===== src/rtl/sdram_pkg.sv =====
// Shared SDRAM definitions: scheduler state encoding, address field split and default limits.
package sdram_pkg;

  typedef enum logic [4:0] {
    S_IDLE  = 5'b00001,
    S_ISSUE = 5'b00010,
    S_WAIT  = 5'b00100,
    S_DONE  = 5'b01000,
    S_GAP   = 5'b10000
  } sched_state_t;

  localparam int unsigned BANK_W          = 2;
  localparam int unsigned ROW_W           = 12;
  localparam int unsigned COL_W           = 8;
  localparam int unsigned SDRAM_ADDR_W    = BANK_W + ROW_W + COL_W;
  localparam int unsigned DEFAULT_TIMEOUT = 4096;

endpackage


===== src/rtl/sdram_rr_pick.sv =====
// Combinational round-robin picker: first valid client after ptr, wrapping modulo NUM_REQ.
module sdram_rr_pick #(
  parameter int unsigned NUM_REQ = 4,
  parameter int unsigned IDX_W   = $clog2(NUM_REQ)
) (
  input  logic [NUM_REQ-1:0] req_valid,
  input  logic [IDX_W-1:0]   ptr,
  output logic               any_valid,
  output logic [IDX_W-1:0]   winner
);

  logic [IDX_W-1:0] idx;

  always_comb begin
    any_valid = |req_valid;
    winner    = '0;
    idx       = '0;
    // Scan from the farthest candidate back toward ptr+1 so the nearest valid client is kept.
    for (int unsigned i = NUM_REQ; i >= 1; i--) begin
      idx = IDX_W'((32'(ptr) + i) % NUM_REQ);
      if (req_valid[idx]) winner = idx;
    end
  end

endmodule


===== src/rtl/sdram_req_sched.sv =====
// Round-robin burst request scheduler in front of the SDRAM read/write engine, with burst timeout.
module sdram_req_sched
  import sdram_pkg::*;
#(
  parameter int unsigned NUM_REQ = 4,
  parameter int unsigned ADDR_W  = SDRAM_ADDR_W,
  parameter int unsigned LEN_W   = 9,
  parameter int unsigned TIMEOUT = DEFAULT_TIMEOUT
) (
  input  logic                       sclk,
  input  logic                       srst,
  input  logic                       init_done,
  input  logic [NUM_REQ-1:0]         req_valid,
  input  logic [NUM_REQ-1:0]         req_wr,
  input  logic [NUM_REQ*ADDR_W-1:0]  req_addr,
  input  logic [NUM_REQ*LEN_W-1:0]   req_len,
  output logic [NUM_REQ-1:0]         req_ready,
  output logic [NUM_REQ-1:0]         req_done,
  output logic                       cmd_trig,
  output logic                       cmd_wr,
  output logic [ADDR_W-1:0]          cmd_addr,
  output logic [LEN_W-1:0]           cmd_len,
  input  logic                       cmd_done,
  output logic                       busy,
  output logic [$clog2(NUM_REQ)-1:0] grant_id,
  output logic                       timeout_err
);

  localparam int unsigned      IDX_W = $clog2(NUM_REQ);
  localparam int unsigned      CNT_W = $clog2(TIMEOUT);
  localparam logic [CNT_W-1:0] LIMIT = CNT_W'(TIMEOUT - 1);
  localparam logic [NUM_REQ-1:0] ONE = NUM_REQ'(1);

  sched_state_t     state, next_state;
  logic [IDX_W-1:0] ptr;
  logic [IDX_W-1:0] pick_idx;
  logic             pick_any;
  logic             grant;
  logic             timeout_hit;
  logic [CNT_W-1:0] cnt;

  sdram_rr_pick #(
    .NUM_REQ (NUM_REQ),
    .IDX_W   (IDX_W)
  ) u_pick (
    .req_valid (req_valid),
    .ptr       (ptr),
    .any_valid (pick_any),
    .winner    (pick_idx)
  );

  always_comb begin
    next_state  = state;
    grant       = 1'b0;
    timeout_hit = 1'b0;
    case (state)
      S_IDLE: begin
        if (init_done && pick_any) begin
          grant      = 1'b1;
          next_state = S_ISSUE;
        end
      end
      S_ISSUE: next_state = (cmd_len != '0) ? S_WAIT : S_DONE;
      S_WAIT: begin
        if (cmd_done) begin
          next_state = S_DONE;
        end else if (cnt == LIMIT) begin
          timeout_hit = 1'b1;
          next_state  = S_GAP;
        end
      end
      S_DONE:  next_state = S_GAP;
      S_GAP:   next_state = S_IDLE;
      default: next_state = S_IDLE;
    endcase
  end

  // Pulses are registered one state ahead so they appear during ISSUE/DONE/GAP themselves.
  always_ff @(posedge sclk) begin
    if (srst) begin
      state       <= S_IDLE;
      ptr         <= IDX_W'(NUM_REQ - 1);
      cnt         <= '0;
      grant_id    <= '0;
      cmd_wr      <= 1'b0;
      cmd_addr    <= '0;
      cmd_len     <= '0;
      req_ready   <= '0;
      req_done    <= '0;
      cmd_trig    <= 1'b0;
      busy        <= 1'b0;
      timeout_err <= 1'b0;
    end else begin
      state       <= next_state;
      busy        <= (next_state != S_IDLE);
      req_ready   <= '0;
      req_done    <= '0;
      cmd_trig    <= 1'b0;
      timeout_err <= 1'b0;

      if (state == S_ISSUE || state == S_WAIT) cnt <= cnt + 1'b1;

      if (grant) begin
        grant_id  <= pick_idx;
        cmd_wr    <= req_wr[pick_idx];
        cmd_addr  <= req_addr[pick_idx*ADDR_W +: ADDR_W];
        cmd_len   <= req_len[pick_idx*LEN_W +: LEN_W];
        req_ready <= ONE << pick_idx;
        cmd_trig  <= (req_len[pick_idx*LEN_W +: LEN_W] != '0);
        cnt       <= '0;
      end

      if (next_state == S_DONE) req_done <= ONE << grant_id;
      if (timeout_hit) timeout_err <= 1'b1;
      if (state == S_DONE || timeout_hit) ptr <= grant_id;
    end
  end

endmodule


===== config.mk =====
export PLATFORM = ihp-sg13g2
export DESIGN_NAME = sdram_req_sched
export DESIGN_NICKNAME = d
export VERILOG_FILES = /design/src/rtl/sdram_pkg.sv /design/src/rtl/sdram_rr_pick.sv /design/src/rtl/sdram_req_sched.sv
export SDC_FILE = /design/constraint.sdc
export NUM_CORES = 1
export LEC_CHECK = 0
export ABC_AREA = 1
export BUFFER_PORTS_ARGS = -buffer_cell sg13g2_buf_2
export CORE_MARGIN = 20
export CORE_UTILIZATION = 35
export DETAILED_ROUTE_END_ITERATION = 6
export GPL_ROUTABILITY_DRIVEN = 0
export SYNTH_ARGS = -nofsm -noshare
export SYNTH_HDL_FRONTEND = slang
export SYNTH_SLANG_ARGS = --single-unit

===== constraint.sdc =====
create_clock -name sclk -period 2.1 [get_ports sclk]
set_clock_uncertainty 0.2 [all_clocks]
set_input_delay 0.105 -clock sclk [delete_from_list [all_inputs] [get_ports sclk]]
set_output_delay 0.105 -clock sclk [all_outputs]
set_load 0.05 [all_outputs]

==> results of run 1 <==
[cells in the mapped netlist (all sizes together)]
cell	n	area share [%]
nand2b	27	3.7
buf	20	3.8
inv	36	3.0
o21ai	24	3.3
a21o	1	0.19
tiehi	1	0.11
xor2	2	0.44
nand4	2	0.33
nand3	31	4.3
nor2	35	4.2
and2	1	0.14
a21oi	19	2.6
nor4	3	0.66
nand2	105	12
xnor2	1	0.22
dfrbpq	64	48
nor2b	22	3.1
nor3	16	2.4
nand3b	3	0.58
a22oi	18	3.0
a221oi	20	4.4
[registers in the layout, summed over array words and instances (netlist names)]
name	count
busy	1
cmd_addr	22
cmd_len	9
cmd_trig	1
cmd_wr	1
cnt	12
grant_id	2
ptr	2
req_done	4
req_ready	4
state	5
timeout_err	1
[metrics by stage]
stage	setup WS, ns	TNS (ns)
after floorplan	0.502	0
after global placement	0.158	0
after detailed placement	0.0854	0
after CTS	0.0791	0
after global routing	-0.0174	-0.0311
final	0.170	0
[critical path: stages (launching register included)]
cell      delay (ns)
dfrbpq_1        0.21
buf_2           0.14
nand2_1         0.06
nand2_1         0.07
nor2_1          0.12
nor2_2          0.08
nand2_2         0.04
nand3_1         0.11
nand2_2         0.12
nand2_1         0.14
nor2_2          0.22
buf_1           0.14
a22oi_1         0.10
nand2_1         0.06
[layer usage]
layer	track usage (%)	vias to the layer above	routed length (µm)
Metal1	-	2356	-
Metal2	27.5	2167	12500
Metal3	14.3	330	9430
Metal4	1.60	3	2360
Metal5	0	-	19
[final cells by class]
type                            count  area share [%]
Sequential cell                    64            27.5
Multi-Input combinational cell    330            26.3
Timing Repair Buffer              362            37.0
Clock buffer                       17            3.43
Tie cell                           64            4.07
Inverter                           36            1.75
[cells by family after synthesis]
kind of cell	share of synthesized area, %
AND/OR/NAND/NOR	31.3
AO/OA/AOI/OAI	13.5
flip-flops	47.6
buffers and inverters	6.81
XOR/XNOR	0.662
other	0.110
[power by group through the flow]
stage,clock [mW],combinational (mW),sequential (mW)
after floorplan,0,0.170,1.87
after global placement,0,0.465,1.77
after detailed placement,0,0.474,1.78
after CTS,0.934,0.625,1.76
after global routing,0.975,0.697,1.77
final,0.906,0.655,1.76
[worst max-delay path by stage]
stage / slack, ns / endpoint / from
4_1_cts: 0.08 / cmd_trig / ptr[0]
3_3_place_gp: 0.16 / cmd_trig / ptr[0]
6_report: 0.17 / cmd_addr[5] / ptr[0]
2_1_floorplan: 0.50 / cmd_addr[14] / ptr[0]
3_5_place_dp: 0.09 / cmd_trig / ptr[0]
5_1_grt: -0.02 / cmd_addr[19] / ptr[0]
[what timing repair did]
action                     4_1_cts  5_1_grt
setup buffers                    0       11
setup endpoints to repair        0       24
hold buffers                   130        0
resized for setup                0        8
hold endpoints to repair        50        0
==> results.ini, run 1 <==
[timing]
tightest_slew_ns = 0.214
whs_ns = 0.0161
drv_fanout = 1
fmax_mhz = 518
finalHoldViolCount = 0
setup_violations = 0
finalCritPeriodShare_pct = 91.9
slew_headroom_pct = 91.5
fin_crit_ns = 1.93
slew_viol_final = 0

[power]
cellPowerDensity_nw_per_um2 = 291
p_leak_nw = 520
seqPwrFrac_pct = 53.0
switching_power_mw = 0.698
ir_worst_vdd_mv = 6.81
clockPowerShare_pct = 27.3
p_int_mw = 2.62
finalPower_mw = 3.32
switching_share_pct = 21.0
power_frac_comb_pct = 19.7

[final_layout]
finalInstanceArea_um2 = 11400
layout-drive-gt1-share_pct = 26.3
final_util_pct = 63.0
fillCellCount = 904
final_cell_mix = 189 x buf_2, 130 x dlygate4sd3_1, 98 x nand2_1, 64 x dfrbpq_1, 64 x tiehi
final_common_cell = buf_2
stdcell_count = 873
multi_input_area_um2 = 3000
antennaDiodeCount = 0
regArea_um2 = 3140
fin_nets = 1011
syn2layout_area_growth_pct = 73.4

[floorplanning]
nWellTaps = 0
die_h_um = 177
core.rowCount = 35
die_width_um = 177
start_util_pct = 36.4
ioPinCount = 181
die_area_um2 = 31400
core_um2 = 18100

[run_status]
status = complete, but fails checks
violations = max-fanout violations

[grt]
grt_max_degree = 17
antenna_found_initial = 0
grt_pass1_vias = 4781
grt_pass1_wl_um = 35500
grt_overflow_total = 0
grtUsageTotal_pct = 10.4

[clock_tree]
htreeDepth = 4
cts_sinks = 64
clockBufferDepth = 2
clk_latency_ns = 0.32
clkSlewWorstSetupHoldPaths_ns = 0.03
cts_buffers = 17
cts_tree = built
clock-root-buffer = buf_4

[yosys]
synth_area_um2 = 6580
synth.avg_cell_area_um2 = 14.6
ys_warn_count = 1
synthCells = 451
synth_seq_cells = 64
ys_seq_area_share_pct = 47.6
ys_types = 30

[setup_path]
cp.required_ns = 2.10
cp_max_fo = 8
setup.worst_path.class = reg2reg
reg2reg_from = ptr[0]
reg2reg_to = cmd_addr[5]
start_kind = register
rrSetupSlack_ns = 0.17
critPathArrivalTime_ns = 1.93
worst-r2r-cell-count = 13
worst_setup_path_end_kind = register

[flow_run]
cap_viol_max_count = 0

[placement]
placed_area_um2 = 8780
dp_hpwl_um = 16000
placed_cells = 715
portBuffers = 180

[route]
antenna_left = 0
routed_wl_um = 24300
wl_per_cell_um = 27.8
drtIter0Drc = 408
vias = 4856
drc_errors = 0
vias_per_cell = 5.56
first_pass_iters = 5

[hold_path]
hold_depth = 6
min_to = state[0]
hp-class = in2reg
hold_start = req_valid[2]

Note: power is estimated with default switching activity, not from simulation.
==> inputs of run 2 (changes only) <==
--- a/config.mk
+++ b/config.mk
@@ -5,7 +5,6 @@
 export SDC_FILE = /design/constraint.sdc
 export NUM_CORES = 1
 export LEC_CHECK = 0
-export ABC_AREA = 1
 export BUFFER_PORTS_ARGS = -buffer_cell sg13g2_buf_2
 export CORE_MARGIN = 20
 export CORE_UTILIZATION = 35
==> run 2 against run 1 <==
  * The flow still finishes with violations (max-fanout violations)
  * Area after synthesis rose by 0.96%
  * Sequential share of layout area rose by 0.82 points
  * Synthesized cell count fell by 22%
  * Routed wire length fell by 13%
  * Power rose by 0.70%
  * Die area rose by 0.75%
  * Largest power group unchanged
==> results.ini, run 2 <==
[final_layout]
largest_reg_flops = 22
multi_input_area_um2 = 3180
layout-drive-gt1-share_pct = 28.2
reg_top3 = cmd_addr (22), cnt (12), cmd_len (9)
regMostFlops = cmd_addr
final_util_pct = 61.0
final_common_cell = buf_2
regArea_um2 = 3140
fillCellCount = 918
antennaDiodeCount = 0
final_cell_mix = 185 x buf_2, 117 x dlygate4sd3_1, 64 x tiehi, 63 x dfrbpq_1, 43 x nor2_1
fin_nets = 885
stdcell_count = 747
finalInstanceArea_um2 = 11100
syn2layout_area_growth_pct = 66.8

[route]
drc_errors = 0
wl_metal4_um = 1410
wl_per_cell_um = 28.4
antenna_left = 0
first_pass_iters = 4
route.layer.metal2.wl_um = 12700
routed_wl_um = 21200
vias = 4080
drtIter0Drc = 283
vias_per_cell = 5.46
wl_metal3_um = 7110

[power]
finalPower_mw = 3.34
cellPowerDensity_nw_per_um2 = 302
ir_worst_vdd_mv = 4.11
p_leak_nw = 537

[run_status]
violations = max-fanout violations
status = complete, but fails checks

[yosys]
ys_seq_area_share_pct = 47.2
yosys-top-cells-count = 64 x dfrbpq_1, 43 x nor2_1, 41 x nand2_1, 20 x a21oi_1, 20 x nor3_1
synth.avg_cell_area_um2 = 18.8
synth_seq_cells = 64
ys.flop_type = dfrbpq_1
ys_types = 32
yosysTopAreaCell = dfrbpq_1
ys_warn_count = 1
synth_area_um2 = 6640
synth.most_common_cell = dfrbpq_1
synthTopCellsByArea = dfrbpq_1 47%, mux4_1 9.7%, mux2_1 5.2%
synth_top_cell_area_share_pct = 47.2
synthCells = 353

[timing]
fin_crit_ns = 2.01
whs_ns = 0.0168
grt_setup_unrepaired = no
setup_slack_ns = 0.0885
tightest_slew_ns = 0.500
setup_violations = 0
drv_fanout = 1
fmax_mhz = 497
slew_viol_final = 0
finalCritPeriodShare_pct = 95.8
setup_tns_ns = 0
slew_headroom_pct = 80.1
finalHoldViolCount = 0

[grt]
grt_max_degree = 17
grt_pass1_wl_um = 30800
grt_pass1_vias = 4199
grtUsageTotal_pct = 8.98
grt_overflow_total = 0
antenna_found_initial = 0

[floorplanning]
die_h_um = 178
ioPinCount = 181
start_util_pct = 36.6
nWellTaps = 0
core_um2 = 18200
die_area_um2 = 31600
die_width_um = 178
core.rowCount = 35

[clock_tree]
clock-root-buffer = buf_4
clockBufferDepth = 2
htreeDepth = 4
cts_sinks = 64
cts_tree = built
cts_buffers = 17
clk_latency_ns = 0.33
clkSlewWorstSetupHoldPaths_ns = 0.03

[placement]
placed_area_um2 = 8690
placed_cells = 603
pre_cts_ws_ns = 0.195
portBuffers = 180
dp_hpwl_um = 14200

[setup_path]
setup.worst_path.class = reg2reg
start_kind = register
worst_setup_path_end_kind = register
critPathArrivalTime_ns = 2.02
cp.required_ns = 2.11
cp_max_fo = 7

[flow_run]
cap_viol_max_count = 0

[hold_path]
hp-class = in2reg

[run 2: cell types whose count changed in the layout (fill, tap and decap cells not counted), sizes merged, moves of 6 or more]
| cell | delta |
|---|---|
| a21o | +16 |
| a22oi | -15 |
| buf | -8 |
| dlygate4sd3 | -13 |
| inv | -32 |
| mux2 | +19 |
| mux4 | +17 |
| nand2 | -64 |
| nand2b | -24 |
| nand3 | -23 |
| nor2 | +10 |
| nor2b | -17 |
| o21ai | -21 |
| xnor2 | +6 |
[run 2: path summary, 6_finish.rpt]
kind	endpoint	slack, ns	cells past startpoint	start
worst max register to register	cmd_addr[12]	0.09	9	ptr[1]
worst min register to register	cmd_addr[21]	0.10	2	cmd_addr[21]
worst max-delay path	cmd_addr[12]	0.09	9	ptr[1]
worst min-delay path	cmd_trig	0.02	5	req_len[34]
[run 2: timing repair]
item	CTS	global route
setup buffers	0	10
setup endpoints to repair	0	6
endpoints found under the hold margin	48	0
resized for setup	0	5
hold buffers	119	0
[run 2: critical path: stages, from the launching register on]
cell	delay, ns
dfrbpq_2	0.21
nand2b_1	0.12
a21o_1	0.13
a221oi_1	0.22
buf_2	0.16
mux2_1	0.16
dlygate4sd3_1	0.38
a221oi_1	0.13
nor3_1	0.07
a21o_1	0.11
[run 2: per-layer routing]
metal / part of all wire, % / track usage, % / vias to the layer above
Metal1: - / - / 2063
Metal5: 0 / 0 / -
Metal2: 60 / 25.7 / 1870
Metal3: 33 / 10.8 / 147
Metal4: 6.6 / 1.43 / 0
[run 2: logic make-up after synthesis]
| family | Yosys count | synth area share [%] |
|---|---|---|
| AOI/OAI and AO/OA | 59 | 10.4 |
| xor gates and xnor gates | 14 | 3.06 |
| buffers and inverters | 31 | 4.81 |
| DFF | 64 | 47.2 |
| muxes | 36 | 14.9 |
| other | 1 | 0.109 |
| and+or+nand+nor | 148 | 19.5 |
[run 2: power by group]
part           total, mW  switching [mW]  internal, mW
logic              0.681           0.329         0.353
registers           1.76          0.0261          1.73
clock network      0.907           0.335         0.572
total               3.34           0.690          2.65
[run 2: layout make-up]
| cell class | instances | share of cell area [%] |
|---|---|---|
| Clock buffer | 17 | 3.54 |
| Multi-Input combinational cell | 257 | 28.7 |
| Timing Repair Buffer | 341 | 35.1 |
| Inverter | 4 | 0.196 |
| Tie cell | 64 | 4.19 |
| Sequential cell | 64 | 28.3 |
==> inputs of run 3 (changes only) <==
--- a/config.mk
+++ b/config.mk
@@ -6,10 +6,13 @@
 export NUM_CORES = 1
 export LEC_CHECK = 0
 export BUFFER_PORTS_ARGS = -buffer_cell sg13g2_buf_2
+export CELL_PAD_IN_SITES_DETAIL_PLACEMENT = 0
+export CELL_PAD_IN_SITES_GLOBAL_PLACEMENT = 1
 export CORE_MARGIN = 20
 export CORE_UTILIZATION = 35
 export DETAILED_ROUTE_END_ITERATION = 6
 export GPL_ROUTABILITY_DRIVEN = 0
+export PLACE_DENSITY_LB_ADDON = 0.1
 export SYNTH_ARGS = -nofsm -noshare
 export SYNTH_HDL_FRONTEND = slang
 export SYNTH_SLANG_ARGS = --single-unit
==> run 3 against run 2 <==
  * The flow still finishes with violations (max-fanout violations)
  * Utilization is 1.1 points lower
  * Worst hold slack got worse by 0.0024 ns
  * Critical path depth unchanged
  * Clock power barely moved
  * Setup slack worse by 0.0025 ns
  * Combinational power is 3% lower
  * Routed wire length decreased by 9.5%
  * Sequential power hardly changed
  * Largest power group unchanged
  * Highest routed layer unchanged
==> results.ini, run 3 (synthesis gave the netlist of run 2 again) <==
[timing]
drv_fanout = 1
setup_violations = 0
grt_setup_unrepaired = no
tightest_slew_ns = 0.275
fmax_mhz = 497
slew_headroom_pct = 89.0
fin_crit_ns = 2.01
slew_viol_final = 0
whs_ns = 0.0143
setup_tns_ns = 0
finalHoldViolCount = 0
finalCritPeriodShare_pct = 95.9

[grt]
antenna_found_initial = 0
grt_overflow_total = 0
grtUsageTotal_pct = 8.20
grt_pass1_vias = 4128
grt_max_degree = 17
grt_pass1_wl_um = 28700

[setup_path]
cp.required_ns = 2.10
worst-r2r-cell-count = 9
setup.worst_path.class = reg2reg
reg2reg_to = cmd_addr[21]
worst_setup_path_end_kind = register
cp_max_fo = 8
start_kind = register
critPathArrivalTime_ns = 2.02
rrSetupSlack_ns = 0.09
crit_slowest_cell = dlygate4sd3_1
reg2reg_from = ptr[1]
startpoint = ptr[1]
path_cells = nand2b_1 -> a21oi_1 -> o21ai_1 -> buf_8 -> buf_1 -> mux4_1 -> nand2_1 -> dlygate4sd3_1 -> a21oi_1
crit_top_cell = a21oi_1
slowest_delay_ns = 0.38

[run_status]
violations = max-fanout violations
status = complete, but fails checks

[floorplanning]
nWellTaps = 0
die_h_um = 178
core_um2 = 18200
die_area_um2 = 31600
ioPinCount = 181
start_util_pct = 36.6
die_width_um = 178
core.rowCount = 35

[final_layout]
antennaDiodeCount = 0
layout-drive-gt1-share_pct = 28.9
regMostFlops = cmd_addr
final_common_cell = buf_2
largest_reg_flops = 22
final_cell_mix = 184 x buf_2, 107 x dlygate4sd3_1, 64 x tiehi, 63 x dfrbpq_1, 43 x nor2_1
fin_nets = 868
syn2layout_area_growth_pct = 63.7
reg_top3 = cmd_addr (22), cnt (12), cmd_len (9)

[route]
first_pass_iters = 4
drtIter0Drc = 156
routed_wl_um = 19200
vias = 3869
wl_per_cell_um = 26.3
vias_per_cell = 5.30
antenna_left = 0
drc_errors = 0

[hold_path]
hp-class = in2reg
hold_start = req_len[13]
hold_depth = 5
min_to = cmd_trig

[power]
ir_worst_vdd_mv = 3.08
p_leak_nw = 545
cellPowerDensity_nw_per_um2 = 306

[clock_tree]
clockBufferDepth = 2
clk_latency_ns = 0.32
cts_tree = built
htreeDepth = 4
cts_sinks = 64
cts_buffers = 17
clkSlewWorstSetupHoldPaths_ns = 0.03
clock-root-buffer = buf_4

[placement]
portBuffers = 180
dp_hpwl_um = 14100

[flow_run]
cap_viol_max_count = 0

run 3: changes by cell type in the layout (fill, tap and decap cells not counted):
cell / change
buf_4: +1
buf_1: -7
buf_2: -1
dlygate4sd3_1: -10
run 3: worst max-delay path: cells and delay by family (launching register included):
kind / cells / cell delay [ns]
muxes: 1 / 0.29
AOI/OAI and AO/OA: 3 / 0.28
and+or+nand+nor: 2 / 0.15
DFF: 1 / 0.22
buffers and inverters: 3 / 0.76
run 3: where the power goes:
part	switching [mW]	internal (mW)	total, mW
registers	0.0250	1.73	1.75
clock network	0.338	0.572	0.910
logic	0.316	0.348	0.663
total	0.679	2.65	3.33
run 3: timing repair:
| item | CTS | global route |
|---|---|---|
| hold buffers | 107 | 0 |
| setup buffers | 0 | 5 |
| endpoints found under the hold margin | 43 | 0 |
| setup endpoints to repair | 0 | 6 |
| resized for setup | 0 | 3 |
run 3: worst max path at each step:
stage	endpoint	cells past startpoint	slack, ns
2_1_floorplan	cmd_addr[10]	9	0.55
3_3_place_gp	cmd_addr[18]	9	0.33
3_5_place_dp	cmd_addr[10]	8	0.28
4_1_cts	cmd_addr[15]	9	0.02
5_1_grt	cmd_addr[21]	9	0.002
6_report	cmd_addr[21]	9	0.09
run 3: area by class of cell:
cell class	instances	area, µm²
tie cells	64	464
multi-input cells	257	3180
inverters	4	21.8
repair buffers	324	3680
flip-flops and latches	64	3140
clock buffers	17	392
fillers	940	7280
run 3: through the flow:
step	cells	worst slack (ns)	instance area, µm²	total power [mW]	util [%]
3_5_place_dp	601	0.283	8690	2.29	47.9
6_report	730	0.0861	10900	3.33	59.9
2_1_floorplan	416	0.548	7100	2.10	-
5_1_grt	730	0.00166	10900	3.47	59.9
4_1_cts	725	0.0152	10800	3.35	59.6
3_3_place_gp	601	0.328	8690	2.28	47.9
run 3: per-layer routing:
metal | vias up | global-route usage, % | routed length, µm
Metal1 | 2035 | - | -
Metal5 | - | 0 | 0
Metal2 | 1706 | 21.9 | 10800
Metal3 | 128 | 11.5 | 7430
Metal4 | 0 | 0.635 | 998
